===== src/rtl/falling_block_ctrl.sv =====
// rtl/falling_block_ctrl.sv - single falling playfield cell sequencer with pixel bounds
module falling_block_ctrl #(
    parameter int COLS          = 10,
    parameter int ROWS          = 20,
    parameter int CELL          = 16,
    parameter int ORIGIN_X      = 120,
    parameter int ORIGIN_Y      = 20,
    parameter int SPAWN_COL     = 4,
    parameter int GRAVITY_TICKS = 30,
    parameter int SOFT_TICKS    = 2,
    parameter int WIDTH         = 11
) (
    input  logic             clock,
    input  logic             reset,
    input  logic             start,
    input  logic             frame_tick,
    input  logic             move_left,
    input  logic             move_right,
    input  logic             soft_drop,
    input  logic             occ_here,
    input  logic             occ_left,
    input  logic             occ_right,
    input  logic             occ_down,
    output logic [3:0]       col,
    output logic [4:0]       row,
    output logic [WIDTH-1:0] start_x,
    output logic [WIDTH-1:0] stop_x,
    output logic [WIDTH-1:0] start_y,
    output logic [WIDTH-1:0] stop_y,
    output logic             active,
    output logic             landed,
    output logic [3:0]       land_col,
    output logic [4:0]       land_row,
    output logic             game_over
);

    localparam int CNT_W = (GRAVITY_TICKS > 1) ? $clog2(GRAVITY_TICKS + 1) : 1;

    localparam logic [WIDTH-1:0] L_ORG_X   = WIDTH'(ORIGIN_X);
    localparam logic [WIDTH-1:0] L_ORG_Y   = WIDTH'(ORIGIN_Y);
    localparam logic [WIDTH-1:0] L_CELL    = WIDTH'(CELL);
    localparam logic [WIDTH-1:0] L_CELL_M1 = WIDTH'(CELL - 1);
    localparam logic [3:0]       L_SPAWN   = 4'(SPAWN_COL);
    localparam logic [3:0]       L_COL_MAX = 4'(COLS - 1);
    localparam logic [4:0]       L_ROW_MAX = 5'(ROWS - 1);
    localparam logic [CNT_W-1:0] L_GRAV_M1 = CNT_W'(GRAVITY_TICKS - 1);
    localparam logic [CNT_W-1:0] L_SOFT_M1 = CNT_W'(SOFT_TICKS - 1);

    typedef enum logic [2:0] {
        S_IDLE,
        S_SPAWN,
        S_CHECK,
        S_FALLING,
        S_LANDED,
        S_GAME_OVER
    } state_t;

    state_t           r_state;
    state_t           w_state_nxt;
    logic [3:0]       r_col;
    logic [3:0]       w_col_nxt;
    logic [4:0]       r_row;
    logic [4:0]       w_row_nxt;
    logic [CNT_W-1:0] r_cnt;
    logic [CNT_W-1:0] w_cnt_nxt;
    logic [3:0]       r_land_col;
    logic [3:0]       w_land_col_nxt;
    logic [4:0]       r_land_row;
    logic [4:0]       w_land_row_nxt;

    logic             w_move_l;
    logic             w_move_r;
    logic [CNT_W-1:0] w_period_m1;
    logic             w_due;
    logic [WIDTH-1:0] w_start_x;
    logic [WIDTH-1:0] w_start_y;

    // Move legality, active gravity period and due flag for the current position.
    always_comb begin
        w_move_l    = move_left & ~move_right & (r_col != 4'd0) & ~occ_left;
        w_move_r    = move_right & ~move_left & (r_col != L_COL_MAX) & ~occ_right;
        w_period_m1 = soft_drop ? L_SOFT_M1 : L_GRAV_M1;
        w_due       = (r_cnt >= w_period_m1);
    end

    // State, position and counter register; reset wins over everything.
    always_ff @(posedge clock) begin
        if (reset) begin
            r_state    <= S_IDLE;
            r_col      <= L_SPAWN;
            r_row      <= 5'd0;
            r_cnt      <= '0;
            r_land_col <= 4'd0;
            r_land_row <= 5'd0;
        end else begin
            r_state    <= w_state_nxt;
            r_col      <= w_col_nxt;
            r_row      <= w_row_nxt;
            r_cnt      <= w_cnt_nxt;
            r_land_col <= w_land_col_nxt;
            r_land_row <= w_land_row_nxt;
        end
    end

    // Next-state logic: a tick applies a move first, then gravity; a move on
    // a due tick parks the counter at P-1 so the drop re-evaluates next tick
    // against the new column.
    always_comb begin
        w_state_nxt    = r_state;
        w_col_nxt      = r_col;
        w_row_nxt      = r_row;
        w_cnt_nxt      = r_cnt;
        w_land_col_nxt = r_land_col;
        w_land_row_nxt = r_land_row;
        case (r_state)
            S_IDLE: begin
                if (start) w_state_nxt = S_SPAWN;
            end
            S_SPAWN: begin
                w_col_nxt   = L_SPAWN;
                w_row_nxt   = 5'd0;
                w_cnt_nxt   = '0;
                w_state_nxt = S_CHECK;
            end
            S_CHECK: begin
                w_state_nxt = occ_here ? S_GAME_OVER : S_FALLING;
            end
            S_FALLING: begin
                if (frame_tick) begin
                    if (w_move_l) w_col_nxt = r_col - 4'd1;
                    if (w_move_r) w_col_nxt = r_col + 4'd1;
                    if ((w_move_l | w_move_r) && w_due) begin
                        w_cnt_nxt = w_period_m1;
                    end else if (w_due) begin
                        w_cnt_nxt = '0;
                        if ((r_row == L_ROW_MAX) || occ_down) begin
                            w_state_nxt    = S_LANDED;
                            w_land_col_nxt = r_col;
                            w_land_row_nxt = r_row;
                        end else begin
                            w_row_nxt = r_row + 5'd1;
                        end
                    end else begin
                        w_cnt_nxt = r_cnt + CNT_W'(1);
                    end
                end
            end
            S_LANDED: begin
                w_state_nxt = S_SPAWN;
            end
            S_GAME_OVER: begin
                if (start) w_state_nxt = S_SPAWN;
            end
            default: begin
                w_state_nxt = S_IDLE;
            end
        endcase
    end

    // Pixel bounds follow the registered position combinationally.
    always_comb begin
        w_start_x = L_ORG_X + WIDTH'(r_col) * L_CELL;
        w_start_y = L_ORG_Y + WIDTH'(r_row) * L_CELL;
    end

    assign start_x   = w_start_x;
    assign stop_x    = w_start_x + L_CELL_M1;
    assign start_y   = w_start_y;
    assign stop_y    = w_start_y + L_CELL_M1;
    assign col       = r_col;
    assign row       = r_row;
    assign active    = (r_state == S_FALLING);
    assign landed    = (r_state == S_LANDED);
    assign land_col  = r_land_col;
    assign land_row  = r_land_row;
    assign game_over = (r_state == S_GAME_OVER);

endmodule


===== config.mk =====
export PLATFORM = asap7
export DESIGN_NAME = falling_block_ctrl
export DESIGN_NICKNAME = d
export VERILOG_FILES = /design/src/rtl/falling_block_ctrl.sv
export SDC_FILE = /design/constraint.sdc
export NUM_CORES = 1
export LEC_CHECK = 0
export ABC_AREA = 1
export ABC_CLOCK_PERIOD_IN_PS = 280
export BUFFER_PORTS_ARGS = -buffer_cell BUFx2_ASAP7_75t_R
export CAP_MARGIN = 20
export CORE_MARGIN = 1.5
export CORE_UTILIZATION = 36
export CORNER = TC
export CTS_CLUSTER_SIZE = 14
export DETAILED_ROUTE_END_ITERATION = 12
export PLACE_DENSITY = 0.65
export SYNTH_ARGS = -nofsm -noshare
export SYNTH_HDL_FRONTEND = slang
export SYNTH_SLANG_ARGS = --single-unit
export TNS_END_PERCENT = 30

===== constraint.sdc =====
# times in ps, capacitances in fF
create_clock -name clock -period 280 [get_ports clock]
set_clock_uncertainty 10 [all_clocks]
set_input_delay 42 -clock clock [delete_from_list [all_inputs] [get_ports clock]]
set_output_delay 42 -clock clock [all_outputs]
set_load 5 [all_outputs]

======== After elaboration in Yosys (flattened, before gate mapping) ========
Cells that the tools add are included.
storage, ports and cells
  register bits ........................... 26
  bits of input ports ..................... 11
  output and inout bits ................... 65
  logic and storage cells ................. 73
operators by class
  $add $sub $neg .......................... 8
  magnitude comparators ................... 1
  equal/unequal tests ..................... 14
  multiplexer cells ....................... 21
  bitwise logic cells ..................... 12
  reduce and logical (&&, ||, !) cells .... 11
operators with widths
  kind                     count
  $mux W5                  8
  $pmux W5 S2              2
  $mux W3                  6
  $pmux W3 S5              1
  $reduce_and A5 Y1        3
  $mux W4                  3
  $add A10 B4 Y11 const B  1
  $add A5 B1 Y5 const B    2
  $add A5 B9 Y10 const A   1
  $add A9 B4 Y10 const B   1
  $add A7 B8 Y9 const A    1
  $pmux W4 S2              1
  $and A1 B1 Y1            6
  $eq A3 B2 Y1 const B     2
  $eq A3 B3 Y1 const B     2
  $ne A2 B1 Y1 const B     3
  $ne A2 B2 Y1 const B     3
  $eq A5 B5 Y1 const B     1
  $ge A5 B5 Y1             1
  $not A1 Y1               5
  $add A4 B1 Y4 const B    1
  $ne A4 B4 Y1 const B     1
  $reduce_bool A4 Y1       1
  $sub A4 B1 Y4 const B    1
  other kinds (10)         10

======== Logic depth before layout (Yosys ltp) ========
Gate-level depths: netlist (run 1).
  depth after elaboration ................. 9
  gate-level depth with buffers ........... 10
  gate-level depth less buffers ........... 9

======== Least setup slack after synthesis (run 1) ========
OpenSTA, ideal clock, no wires.
  path kind ............................... register to output
  from .................................... reg r_row[0] (netlist: row[0])
  to ...................................... out stop_y[8]
  arrival time ............................ 269.6 ps
  required time ........................... 228.0 ps
  setup slack ............................. -41.6 ps
  stages on the path, launching flop included .. 5
  buffers on the path ..................... 0
  cell sequence ........................... DFFHQNx1 INVx1 AND3x1 XOR2x2 XOR2x2
between the ends
  cells in the longest elaborated chain, start to end .. 2
ends and longest elaborated chain
  what                    RTL line  source
  start, declared         62        logic [4:0] r_row;
  start signal, assigned  98        r_row <= w_row_nxt;
  $add A5 B9 Y10          163       w_start_y = L_ORG_Y + WIDTH'(r_row) * L_CELL;
  named net start_y[8]    28        output logic [WIDTH-1:0] start_y,
  $add A10 B4 Y11         169       assign stop_y = w_start_y + L_CELL_M1;
  end, declared           29        output logic [WIDTH-1:0] stop_y,
The timed path passes the listed nets, and every way through them passes these cells.

======== Final worst setup path (run 1) ========
  from .................................... reg r_row[0] (netlist: row[0])
  to ...................................... out stop_y[8]
between the ends
  cells in the longest elaborated chain, start to end .. 2
ends and longest elaborated chain
  what             RTL line
  $add A5 B9 Y10   163
  $add A10 B4 Y11  169
No other way between the ends.

==> results of run 1 <==
## worst max-delay path by stage
stage | cells past startpoint | to
after detailed placement | 9 | land_row[1]
after CTS | 5 | stop_y[8]
final | 5 | stop_y[8]
after floorplan | 10 | r_state[2]
after global placement | 9 | land_col[3]
after global routing | 5 | stop_y[8]
## through the flow
step                std cells  utilization (%)  power [mW]  instance area (sq um)
detailed placement        397             45.1       0.419                   36.9
floorplan                 287                -       0.371                   31.8
CTS                       407             47.6       0.470                   38.9
finish                    410             48.4       0.483                   39.6
global placement          397             45.1       0.419                   36.9
global route              410             48.4       0.501                   39.6
## metal layers
layer	vias up	track usage (%)	share of wire [%]
M7	-	0	0
M6	0	0	0
M5	0	1.29	5.3
M4	46	1.94	8.3
M3	119	10.1	45
M2	1208	12.2	41
M1	959	-	-
## repair_timing
item	4_1_cts	5_1_grt
hold buffers	0	0
resized for setup	44	15
setup endpoints to repair	12	32
setup buffers	6	4
pin swaps	6	8
## placed cells by master (no fill, tap or decap), drive strengths merged
| master | synthesis | layout |
|---|---|---|
| XNOR2 | 1 | 1 |
| AO21 | 20 | 20 |
| OA22 | 1 | 1 |
| NOR3 | 1 | 1 |
| AOI21 | 29 | 29 |
| DFFHQN | 26 | 26 |
| AND3 | 12 | 12 |
| OR3 | 4 | 4 |
| OA21 | 6 | 6 |
| NAND2 | 17 | 17 |
| INV | 40 | 41 |
| NOR2 | 18 | 18 |
| AOI221 | 1 | 1 |
| OA211 | 1 | 1 |
| AOI211 | 2 | 2 |
| OAI21 | 12 | 12 |
| XOR2 | 10 | 10 |
| OR2 | 3 | 3 |
| BUF | 37 | 93 |
| TIELO | 1 | 15 |
| NAND3 | 9 | 9 |
| AND2 | 14 | 14 |
| AND4 | 1 | 1 |
| TIEHI | 1 | 7 |
## cells by family after synthesis
group / after synthesis / share of synthesized area [%]
compound gates: 72 / 25.9
xor+xnor: 11 / 5.75
buf+inv: 77 / 16.3
flops: 26 / 24.7
other cells: 2 / 0.285
simple gates: 79 / 27.0
## critical path, delay by kind of cell, from the launching register on
family        cells  cell delay [ps]
xor+xnor          1               34
buf+inv           2               51
flops             1               80
simple gates      2               51
## registers in the layout, indices dropped and copies added, names as in the netlist
name	cells
land_row	5
r_state	3
r_cnt	5
land_col	4
row	5
col	4
## power by group
part	total, mW	switching, mW	leakage, nW	internal, mW
combinational	0.294	0.173	36.7	0.121
clock	0.0483	0.0356	0.281	0.0128
sequential	0.141	0.0133	5.93	0.128
## area by class of cell
type / instances / area (sq um) / area share [%]
tie cells: 22 / 0.962 / 2.43
clock buffers: 3 / 0.219 / 0.552
well taps: 66 / 1.92 / 4.86
repair buffers: 90 / 8.25 / 20.8
multi-input cells: 162 / 18.4 / 46.5
flip-flops and latches: 26 / 7.64 / 19.3
inverters: 40 / 2.10 / 5.30
clock inverters: 1 / 0.0729 / 0.184
==> out/summary.md, run 1 <==
The floorplan step defined a die boundary enclosing 150 sq um. For the pin with the worst max-slew slack, the measured transition is 85.0 ps. The type of the worst min-delay path was in -> reg. In the synthesized netlist the async set-or-reset flop fraction comes to 0%. After layout, the minimum clock period comes to 322 ps. After synthesis, the most frequently instantiated cells are INVx1_ASAP7_75t_R (35), BUFx2_ASAP7_75t_R (31), AOI21x1_ASAP7_75t_R (29). In this run the deepest clock path goes through 2 buffers. After synthesis the cells add up to 30.7 sq um.

The H-tree depth reported by CTS was 1; the overall die width was 12.2 microns. TritonCTS built the clock tree. The logs give 356 for the total number of nets in the final design and 52 ps for the latest clock arrival within the worst-skew pair. Hold timing on the final database bottoms out at a slack of 8.29 ps. Starting density of the core: 37.5%. The capture endpoint of the worst hold path is r_cnt[3]. Kind of critical path: reg -> out.

The logs give 267 for the number of instances in the synthesized netlist and 0 for the number of nets with antenna violations after detailed routing. Along the worst hold path, the cell count comes to 4. The number of antenna diodes in the final layout is 0.

The number of clock sinks is 26, and the number of top-level pins is 76. The congestion estimate from routability-driven global placement came to 0.538. Maximum VDD drop: 2.87 mV. The post-route DRC violation count is 0, and the overall track demand over capacity in global routing is 5.27%.

The run finished, with violations left. Summed over all instances, the cell type with the most area after synthesis is DFFHQNx1_ASAP7_75t_R. In this run the worst path has a maximum fanout of 5. STA classifies the critical path endpoint as a primary output. The run gives 0 as the aggregate global routing overflow. Number of maximum-capacitance constraint violations: 0.

The wire-length estimate of the detail-placed layout is 541 microns. The static leakage was 42.9 nW. The biggest cell delay along the critical path came out at 80 ps. The total area inside the core boundary comes to 81.8 sq um. For this block, wires on M2 add up to 264 microns. Among all flip-flop cells after synthesis, the most frequent one is DFFHQNx1_ASAP7_75t_R.

Setup violations remaining at the end of the flow were counted as 18. The vias per cell works out to 5.69. First-pass GRT wire length: 1060 microns.

The total wirelength of the detailed-routed design was 647 microns. The count of cell types in the netlist came out at 35. The area growth from synthesis to layout is 29.0%. The fraction of final layout cells with drive strength greater than 1 is 46.8%. The startpoint identified for the worst hold timing path is soft_drop. For the maximum number of pins on one net before global-route repair, the log shows 20. The share of the clock period used by the worst path was 115%.

The relative slew slack was 73.4%. The checks that failed: setup timing. The average wire per standard cell was 1.58 microns.

The average instance area after synthesis is 0.115 sq um, and the number of hold-slack violations in the final timing report is 0. The tools report the count of routing violations after the opening detailed-route iteration as 47. For this design the ratio of total power to cell area is 12200 mW/mm^2. In this run the core area contains 33 standard-cell rows.

Setup repair after global routing could not meet its margin everywhere. The run gives 1 as the number of warnings reported in the yosys synthesis log. Sequential element share of the synthesized area: 24.7%. Clock-pin slew of the registers on the worst-case setup and hold paths: 47 ps. Yosys attributes the largest share of cell area to DFFHQNx1_ASAP7_75t_R (25%), AOI21x1_ASAP7_75t_R (11%), BUFx2_ASAP7_75t_R (7.4%). The root buffer cell is BUFx2_ASAP7_75t_R. The capture point of the worst reg-to-reg path is land_row[2].

Summed over all nets, wire length on M4 after detailed routing comes to 54 microns. Across all layers, the routed design uses 2332 vias. The dominant cell by count in the synthesized netlist is INVx1_ASAP7_75t_R. For the register-to-register path setup slack, the log shows -5 ps.

In this run the worst setup path begins at row[0]. The number of global-route vias before repair is 2264, and the summed negative setup slack over all endpoints is -207 ps. Data arrival time of the critical path: 270 ps.

Measured along the y axis, the die boundary spans 12.2 microns. The synthesized design contains 26 register bits. The routed design uses 293 microns of M3 wire.

Prior to clock tree synthesis, the placed netlist has a worst setup slack of 3.42 ps. The worst setup path is launched from a flip-flop. Worst-path cell with the longest stage delay: DFFHQNx2_ASAP7_75t_R. Counting the fill cells in the layout gives 427.

The logs give 0 for the final number of max-transition violations and 3100 MHz for the achievable clock frequency. Walking the worst path, the cells encountered are BUFx3, AND3x4, AND2x2, XOR2x2, BUFx6f. The count of buffers added on input and output ports is 53. STA puts the critical path data required time at 228 ps. The first detailed-routing pass ran for 3 iterations. The total clock buffers created by CTS was 3; the share of the synthesized area in the top cell type was 24.7%. The worst-case setup margin in the final layout was -42.3 ps; the depth of the most critical reg-to-reg path was 10. The tools report the startpoint of the worst-slack reg-to-reg timing path as col[3].
(Power assumes the default switching activity.)
==> run 2: changes to the inputs <==
- REMOVE_ABC_BUFFERS: default -> 1
==> out/summary.md, run 2 (synthesis gave the netlist of run 1 again) <==
The run finished, with violations left. The checks that failed: setup timing. Wire length on M4: 50 microns (-7.4%). The count of port buffers added during placement works out to 53 (unchanged). The maximum VDD drop is 3.28 mV (+14%), and the transition time of the tightest slew-check pin is 78.2 ps (-6.75 ps).

Leading cell type in the layout, fill and taps excluded: BUFx3_ASAP7_75t_R. The first-pass GRT wire length is 1050 microns (-0.47%). The total power divided by cell area was 12000 mW/mm^2 (-2.1%); the achievable clock frequency was 3030 MHz (-2.3%). Among the stages of the critical path, the cell type that occurs most often is XOR2x2_ASAP7_75t_R. The vertical die dimension is 12.2 microns (unchanged).

The final setup violation count is 18 (unchanged). The footprint of the multi-input gates was 18.5 sq um (+0.63%). The tools report the aggregate global routing overflow as 0 (unchanged). The type of the worst min-delay path was in -> reg.

The number of filler instances in the final layout is 456 (+6.8%), and the static leakage is 45.0 nW (+4.9%). The largest driver fanout on the critical path was 3 (-2). The wire length on M2 came out at 263 microns (-0.38%). Part of the total power dissipated in combinational logic: 61.4% (+0.6 points).

The total wirelength of the detailed-routed design came out at 673 microns (+4.0%). The run gives 28.5% (-0.7 points) as the fraction of power consumed by sequential logic. The number of cells on the worst hold path was 4 (unchanged); the overall die width was 12.2 microns (unchanged). The vias per cell is 5.67 (-0.29%), and the final hold slack is 6.71 ps (-1.58 ps). The kind of critical path is reg -> out. Share of the clock period used by the worst path: 118% (+2.7 points). The fraction of final layout cells with drive strength greater than 1 works out to 48.1% (+1.3 points). The run gives 2 (-1) as the length of the first detailed-routing pass in iterations.

The run gives 16 (-20%) as the maximum number of pins on one net before global-route repair. For the data required time at the worst endpoint, the log shows 228 ps (about the same). In this run the most critical hold path is launched from soft_drop. The data arrival time of the critical path was 278 ps (+8 ps).

The tools report the startpoint of the worst-slack reg-to-reg timing path as col[1]. The run gives 0 (unchanged) as the number of hold-slack violations in the final timing report. The tools report the routability congestion estimate from global placement as 0.529 (-1.7%). Number of maximum-capacitance constraint violations: 0 (unchanged).

The count of hold buffers inserted by post-cts repair is 0 (unchanged). The signal on the critical path passes through BUFx3, NOR2x2, AND3x4, XOR2x2, XOR2x2, BUFx6f. For the number of clock sinks, the log shows 26 (unchanged). Switching part of the total: 45.7% (-0.078 points). TritonCTS built the clock tree. The slowest stage of the critical path is the DFFHQNx1_ASAP7_75t_R cell. For the core footprint, the log shows 81.8 sq um (unchanged). The worst setup path is captured at a primary output. Register-to-register path setup slack: -8 ps (-3 ps).

The run gives -49.9 ps (-7.62 ps) as the worst-case setup margin in the final layout. The worst hold path terminates at r_cnt[3]. The post-placement setup slack is -3.44 ps (-6.86 ps).

Clock tree buffer depth: 2 (unchanged). In the layout the commonest cells are BUFx3_ASAP7_75t_R (52), BUFx2_ASAP7_75t_R (40), INVx1_ASAP7_75t_R (29), AOI21x1_ASAP7_75t_R (29), DFFHQNx1_ASAP7_75t_R (24). Antenna diode count: 0 (unchanged). Compared with the post-synthesis result, the final layout area differs by 33.1%. Number of top-level pins: 76 (unchanged).

The logs give 37.5% (unchanged) for the starting density of the core and 0 (unchanged) for the post-route DRC violation count. The tools report the total number of nets in the final design as 372 (+4.5%). The logs give 325 microns (+11%) for the M3 wirelength from detailed routing and 3 (unchanged) for the total clock buffers created by CTS. The final number of max-transition violations is 0 (unchanged). STA classifies the critical path startpoint as a flip-flop. The area of the die is 150 sq um (unchanged), and the number of global-route vias before repair is 2302 (+1.7%). The clock period minus worst slack is 330 ps (+7.62 ps), and the number of vias after detailed routing is 2416 (+3.6%).

The tools report the internal power summed over all cells as 0.265 mW (+1.2%). The latest clock arrival within the worst-skew pair is 53 ps (about the same), and the power share of the clock group is 10.1% (about the same). The HPWL after detailed placement was 552 microns (+2.0%).

The root buffer cell is BUFx2_ASAP7_75t_R. Number of cell rows: 33 (unchanged). The depth of the most critical reg-to-reg path works out to 11 (+1). Setup repair after global routing could not meet its margin everywhere.

The endpoint identified for the worst register-to-register timing path is col[3]. The switching power of the nets is 0.223 mW (+0.90%), and the clock-pin slew of the registers on the worst-case setup and hold paths is 48 ps (about the same). The logs give 7.61 sq um (-0.38%) for the area of all sequential standard cells and 75.6% (+2.1 points) for the relative slew slack.

The average wire per standard cell was 1.58 microns (+0.11%); the overall track demand over capacity in global routing was 5.24% (-0.027 points). The biggest cell delay along the critical path was 69 ps (-11 ps). The H-tree depth reported by CTS is 1 (unchanged), and the number of nets with antenna violations after detailed routing is 0 (unchanged). The count of routing violations after the opening detailed-route iteration came out at 20 (-57%).
==> run 2: worst max path at each step <==
stage / start / endpoint / slack (ps)
6_report: row[1] / stop_y[8] / -50
5_1_grt: row[1] / stop_y[8] / -57
4_1_cts: row[1] / stop_y[8] / -55
3_5_place_dp: move_right / land_row[3] / -3
3_3_place_gp: row[1] / stop_y[8] / 0.5
2_1_floorplan: col[0] / col[2] / -88
==> run 2: through the flow <==
step	cell area (sq um)	setup TNS, ps	total power [mW]	utilization, %	cells
2_1_floorplan	28.4	-1089	0.342	-	250
3_3_place_gp	37.2	0	0.420	45.4	402
3_5_place_dp	37.2	-28.1	0.421	45.4	402
4_1_cts	39.2	-308	0.476	48.0	417
5_1_grt	40.9	-482	0.506	49.9	426
6_report	40.9	-253	0.489	49.9	426
==> run 2: power by group through the flow <==
| stage | Clock [mW] | Sequential, mW | Combinational (mW) |
|---|---|---|---|
| CTS | 0.0499 | 0.139 | 0.287 |
| global route | 0.0527 | 0.140 | 0.314 |
| detailed placement | 0 | 0.145 | 0.276 |
| global placement | 0 | 0.145 | 0.274 |
| finish | 0.0492 | 0.139 | 0.300 |
| floorplan | 0 | 0.157 | 0.185 |
==> run 2: what timing repair did <==
item,4_1_cts,5_1_grt
endpoints found under the setup margin,23,36
setup buffers,11,7
endpoints found under the hold margin,0,0
pin swaps,12,17
cloned,0,2
gates resized for setup,35,26
==> run 2: final cells by class <==
cell class | instances | share of cell area [%]
tie cells | 22 | 2.36
multi-input cells | 163 | 45.4
flip-flops and latches | 26 | 18.6
well taps | 66 | 4.71
clock buffers | 3 | 0.535
repair buffers | 104 | 23.1
clock inverters | 1 | 0.178
repair inverters | 1 | 0.178
inverters | 40 | 4.96
==> run 2: per-layer routing <==
| metal | share of wire [%] | vias up | track usage (%) |
|---|---|---|---|
| M1 | - | 991 | - |
| M2 | 39 | 1247 | 11.6 |
| M3 | 48 | 129 | 10.7 |
| M4 | 7.4 | 49 | 1.68 |
| M5 | 5.1 | 0 | 1.37 |
| M6 | 0 | 0 | 0 |
| M7 | 0 | - | 0 |
==> run 2: worst max-delay path: cells and delay by family, from the launching register on <==
kind / cells / cell delay (ps)
flip-flops: 1 / 69
AND/OR/NAND/NOR: 2 / 42
XOR/XNOR: 2 / 64
buffers and inverters: 2 / 47
==> run 3: changes to the inputs <==
- BUFFER_PORTS_ARGS: -buffer_cell BUFx2_ASAP7_75t_R -> default
- DONT_BUFFER_PORTS: default -> 1
- PLACE_DENSITY: 0.65 -> 0.56
==> out/summary.md, run 3 (synthesis gave the netlist of run 1 again) <==
The number of filler instances in the final layout came out at 440 (-3.5%). The total number of nets in the final design came out at 318 (-15%). The clock period minus worst slack works out to 322 ps (-7.38 ps). The core footprint is 81.8 sq um (unchanged), and the average wire per standard cell is 1.78 microns (+13%).

Post-placement setup slack: -0.913 ps (+2.53 ps). The worst-case setup margin in the final layout is -42.5 ps (+7.38 ps), and the clock-pin slew of the registers on the worst-case setup and hold paths is 49 ps (about the same). The run gives 54 ps (about the same) as the latest clock arrival within the worst-skew pair.

The logs give 34 (+70%) for the count of routing violations after the opening detailed-route iteration and 5.30% (+0.056 points) for the overall track demand over capacity in global routing. The total placed cells including tap cells came out at 360 (-10%). The worst setup path is captured at a primary output. The static leakage is 36.1 nW (-20%), and the number of top-level pins is 76 (unchanged).

The vias per cell is 5.86 (+3.4%), and the starting density of the core is 37.5% (unchanged). The tree is rooted in a BUFx2_ASAP7_75t_R. The final reports fail on setup timing.

The tools report the final cell count without fillers as 372 (-13%). The maximum VDD drop came out at 2.81 mV (-15%). The tools report the total clock buffers created by CTS as 3 (unchanged).

The routability congestion estimate from global placement is 0.539 (+1.9%), and the number of nets with antenna violations after detailed routing is 0 (unchanged). The aggregate global routing overflow is 0 (unchanged). The total wirelength of the detailed-routed design is 662 microns (-1.6%). Relative slew slack: 59.6% (-16 points). The area of the die was 150 sq um (unchanged). Total power divided by cell area: 12500 mW/mm^2 (+4.7%). Compared with the post-synthesis result, the final layout area differs by 17.3%.

The HPWL after detailed placement came out at 538 microns (-2.6%). The post-route DRC violation count came out at 0 (unchanged). The library cells used most frequently in the layout, excluding fill and tap cells, are BUFx3_ASAP7_75t_R (41), INVx1_ASAP7_75t_R (34), AOI21x1_ASAP7_75t_R (29), DFFHQNx1_ASAP7_75t_R (26), AO21x1_ASAP7_75t_R (19). The fraction of final layout cells with drive strength greater than 1 was 36.9% (-11 points). The number of maximum-capacitance constraint violations is 0 (unchanged), and the final setup violation count is 19 (+1). The run gives 0 (unchanged) as the final number of max-transition violations. The length of the first detailed-routing pass in iterations is 4 (+2). The first-pass GRT wire length was 1050 microns (-0.57%). The library cell used most frequently in the layout, excluding fill and tap cells, is BUFx3_ASAP7_75t_R. The number of global-route vias before repair came out at 2144 (-6.9%). The kind of critical path was reg -> out. The achievable clock frequency is 3100 MHz (+2.3%). The logs give 7.58 sq um (-0.38%) for the area of all sequential standard cells and 3.64 ps (-3.06 ps) for the final hold slack. The antenna diode count came out at 0 (unchanged). Setup repair after global routing could not meet its margin everywhere. The overall die width came out at 12.2 microns (unchanged). The share of the clock period used by the worst path is 115% (-2.6 points). The H-tree depth reported by CTS is 1 (unchanged). The tools report the data arrival time of the critical path as 271 ps (-7 ps). STA classifies the critical path startpoint as a flip-flop. The data required time at the worst endpoint was 228 ps (about the same); the number of hold-slack violations in the final timing report was 0 (unchanged). The transition time of the tightest slew-check pin came out at 129 ps (+51.1 ps). The footprint of the multi-input gates was 18.5 sq um (about the same). TritonCTS built the clock tree.

The min-delay analysis places its worst path in the category in -> reg. The count of port buffers added during placement works out to 0 (-100%). The number of vias after detailed routing was 2181 (-9.7%). The run finished, with violations left. The number of clock sinks was 26 (unchanged); the core utilization of the finished layout was 44.0% (-5.9 points). The tools report the clock tree buffer depth as 2 (unchanged).

The vertical die dimension is 12.2 microns (unchanged), and the number of cell rows is 33 (unchanged). The largest driver fanout on the critical path is 7 (+4). For the maximum number of pins on one net before global-route repair, the log shows 25 (+9).
==> run 3: changes by cell type in the layout (fill, tap and decap cells not counted), moves of 2 or more <==
| cell | delta |
|---|---|
| AND3x1_ASAP7_75t_R | -2 |
| INVx1_ASAP7_75t_R | +5 |
| INVx2_ASAP7_75t_R | -3 |
| AND3x2_ASAP7_75t_R | +2 |
| BUFx6f_ASAP7_75t_R | -8 |
| BUFx3_ASAP7_75t_R | -11 |
| NOR2x2_ASAP7_75t_R | -2 |
| DFFHQNx2_ASAP7_75t_R | -2 |
| BUFx2_ASAP7_75t_R | -34 |
| INVx3_ASAP7_75t_R | -2 |
| DFFHQNx1_ASAP7_75t_R | +2 |
==> run 3: layout make-up <==
class | count | share of cell area (%)
Clock buffer | 3 | 0.607
Clock inverter | 1 | 0.202
Multi-Input combinational cell | 163 | 51.4
Sequential cell | 26 | 21.1
Tap cell | 66 | 5.34
Tie cell | 22 | 2.67
Timing Repair Buffer | 51 | 13.4
Inverter | 40 | 5.30
==> run 3: timing repair <==
item	4_1_cts	5_1_grt
resized for setup	13	7
setup endpoints to repair	21	33
setup buffers	2	2
endpoints found under the hold margin	24	0
pin swaps	4	7
gates cloned	0	1
hold buffers	3	0
==> run 3: worst paths after layout <==
path / endpoint / startpoint / cells past startpoint / slack, ps
setup / recovery: stop_y[8] / row[1] / 5 / -42
setup reg to reg: land_col[3] / col[3] / 9 / -3
hold reg to reg: land_row[1] / land_row[1] / 1 / 41
hold / removal: r_cnt[3] / soft_drop / 4 / 4
==> run 3: power by group <==
part,internal (mW),switching [mW]
clock network,0.0128,0.0366
registers,0.127,0.0131
logic,0.0979,0.163
total,0.238,0.213
==> run 3: routing by layer <==
metal / part of all wire, % / wire (microns) / global-route usage [%] / up-vias
M1: - / - / - / 884
M2: 41 / 272 / 11.8 / 1135
M3: 46 / 306 / 10.5 / 118
M4: 7.3 / 48 / 1.81 / 44
M5: 5.1 / 34 / 1.53 / 0
M6: 0 / 0 / 0 / 0
M7: 0 / 0 / 0 / -
==> run 3: worst max-delay path: stages (launching register included) <==
cell                  delay [ps]
DFFHQNx1_ASAP7_75t_R          66
BUFx6f_ASAP7_75t_R            29
NOR2x2_ASAP7_75t_R            14
AND3x4_ASAP7_75t_R            29
XOR2x2_ASAP7_75t_R            31
XOR2x2_ASAP7_75t_R            45
==> run 3: metrics by stage <==
| step | power [mW] | area (sq um) | TNS [ps] |
|---|---|---|---|
| after floorplan | 0.342 | 28.4 | -1089 |
| after global placement | 0.397 | 34.3 | 0 |
| after detailed placement | 0.397 | 34.3 | -2.59 |
| after CTS | 0.448 | 35.5 | -248 |
| after global routing | 0.468 | 36.0 | -465 |
| final | 0.451 | 36.0 | -222 |
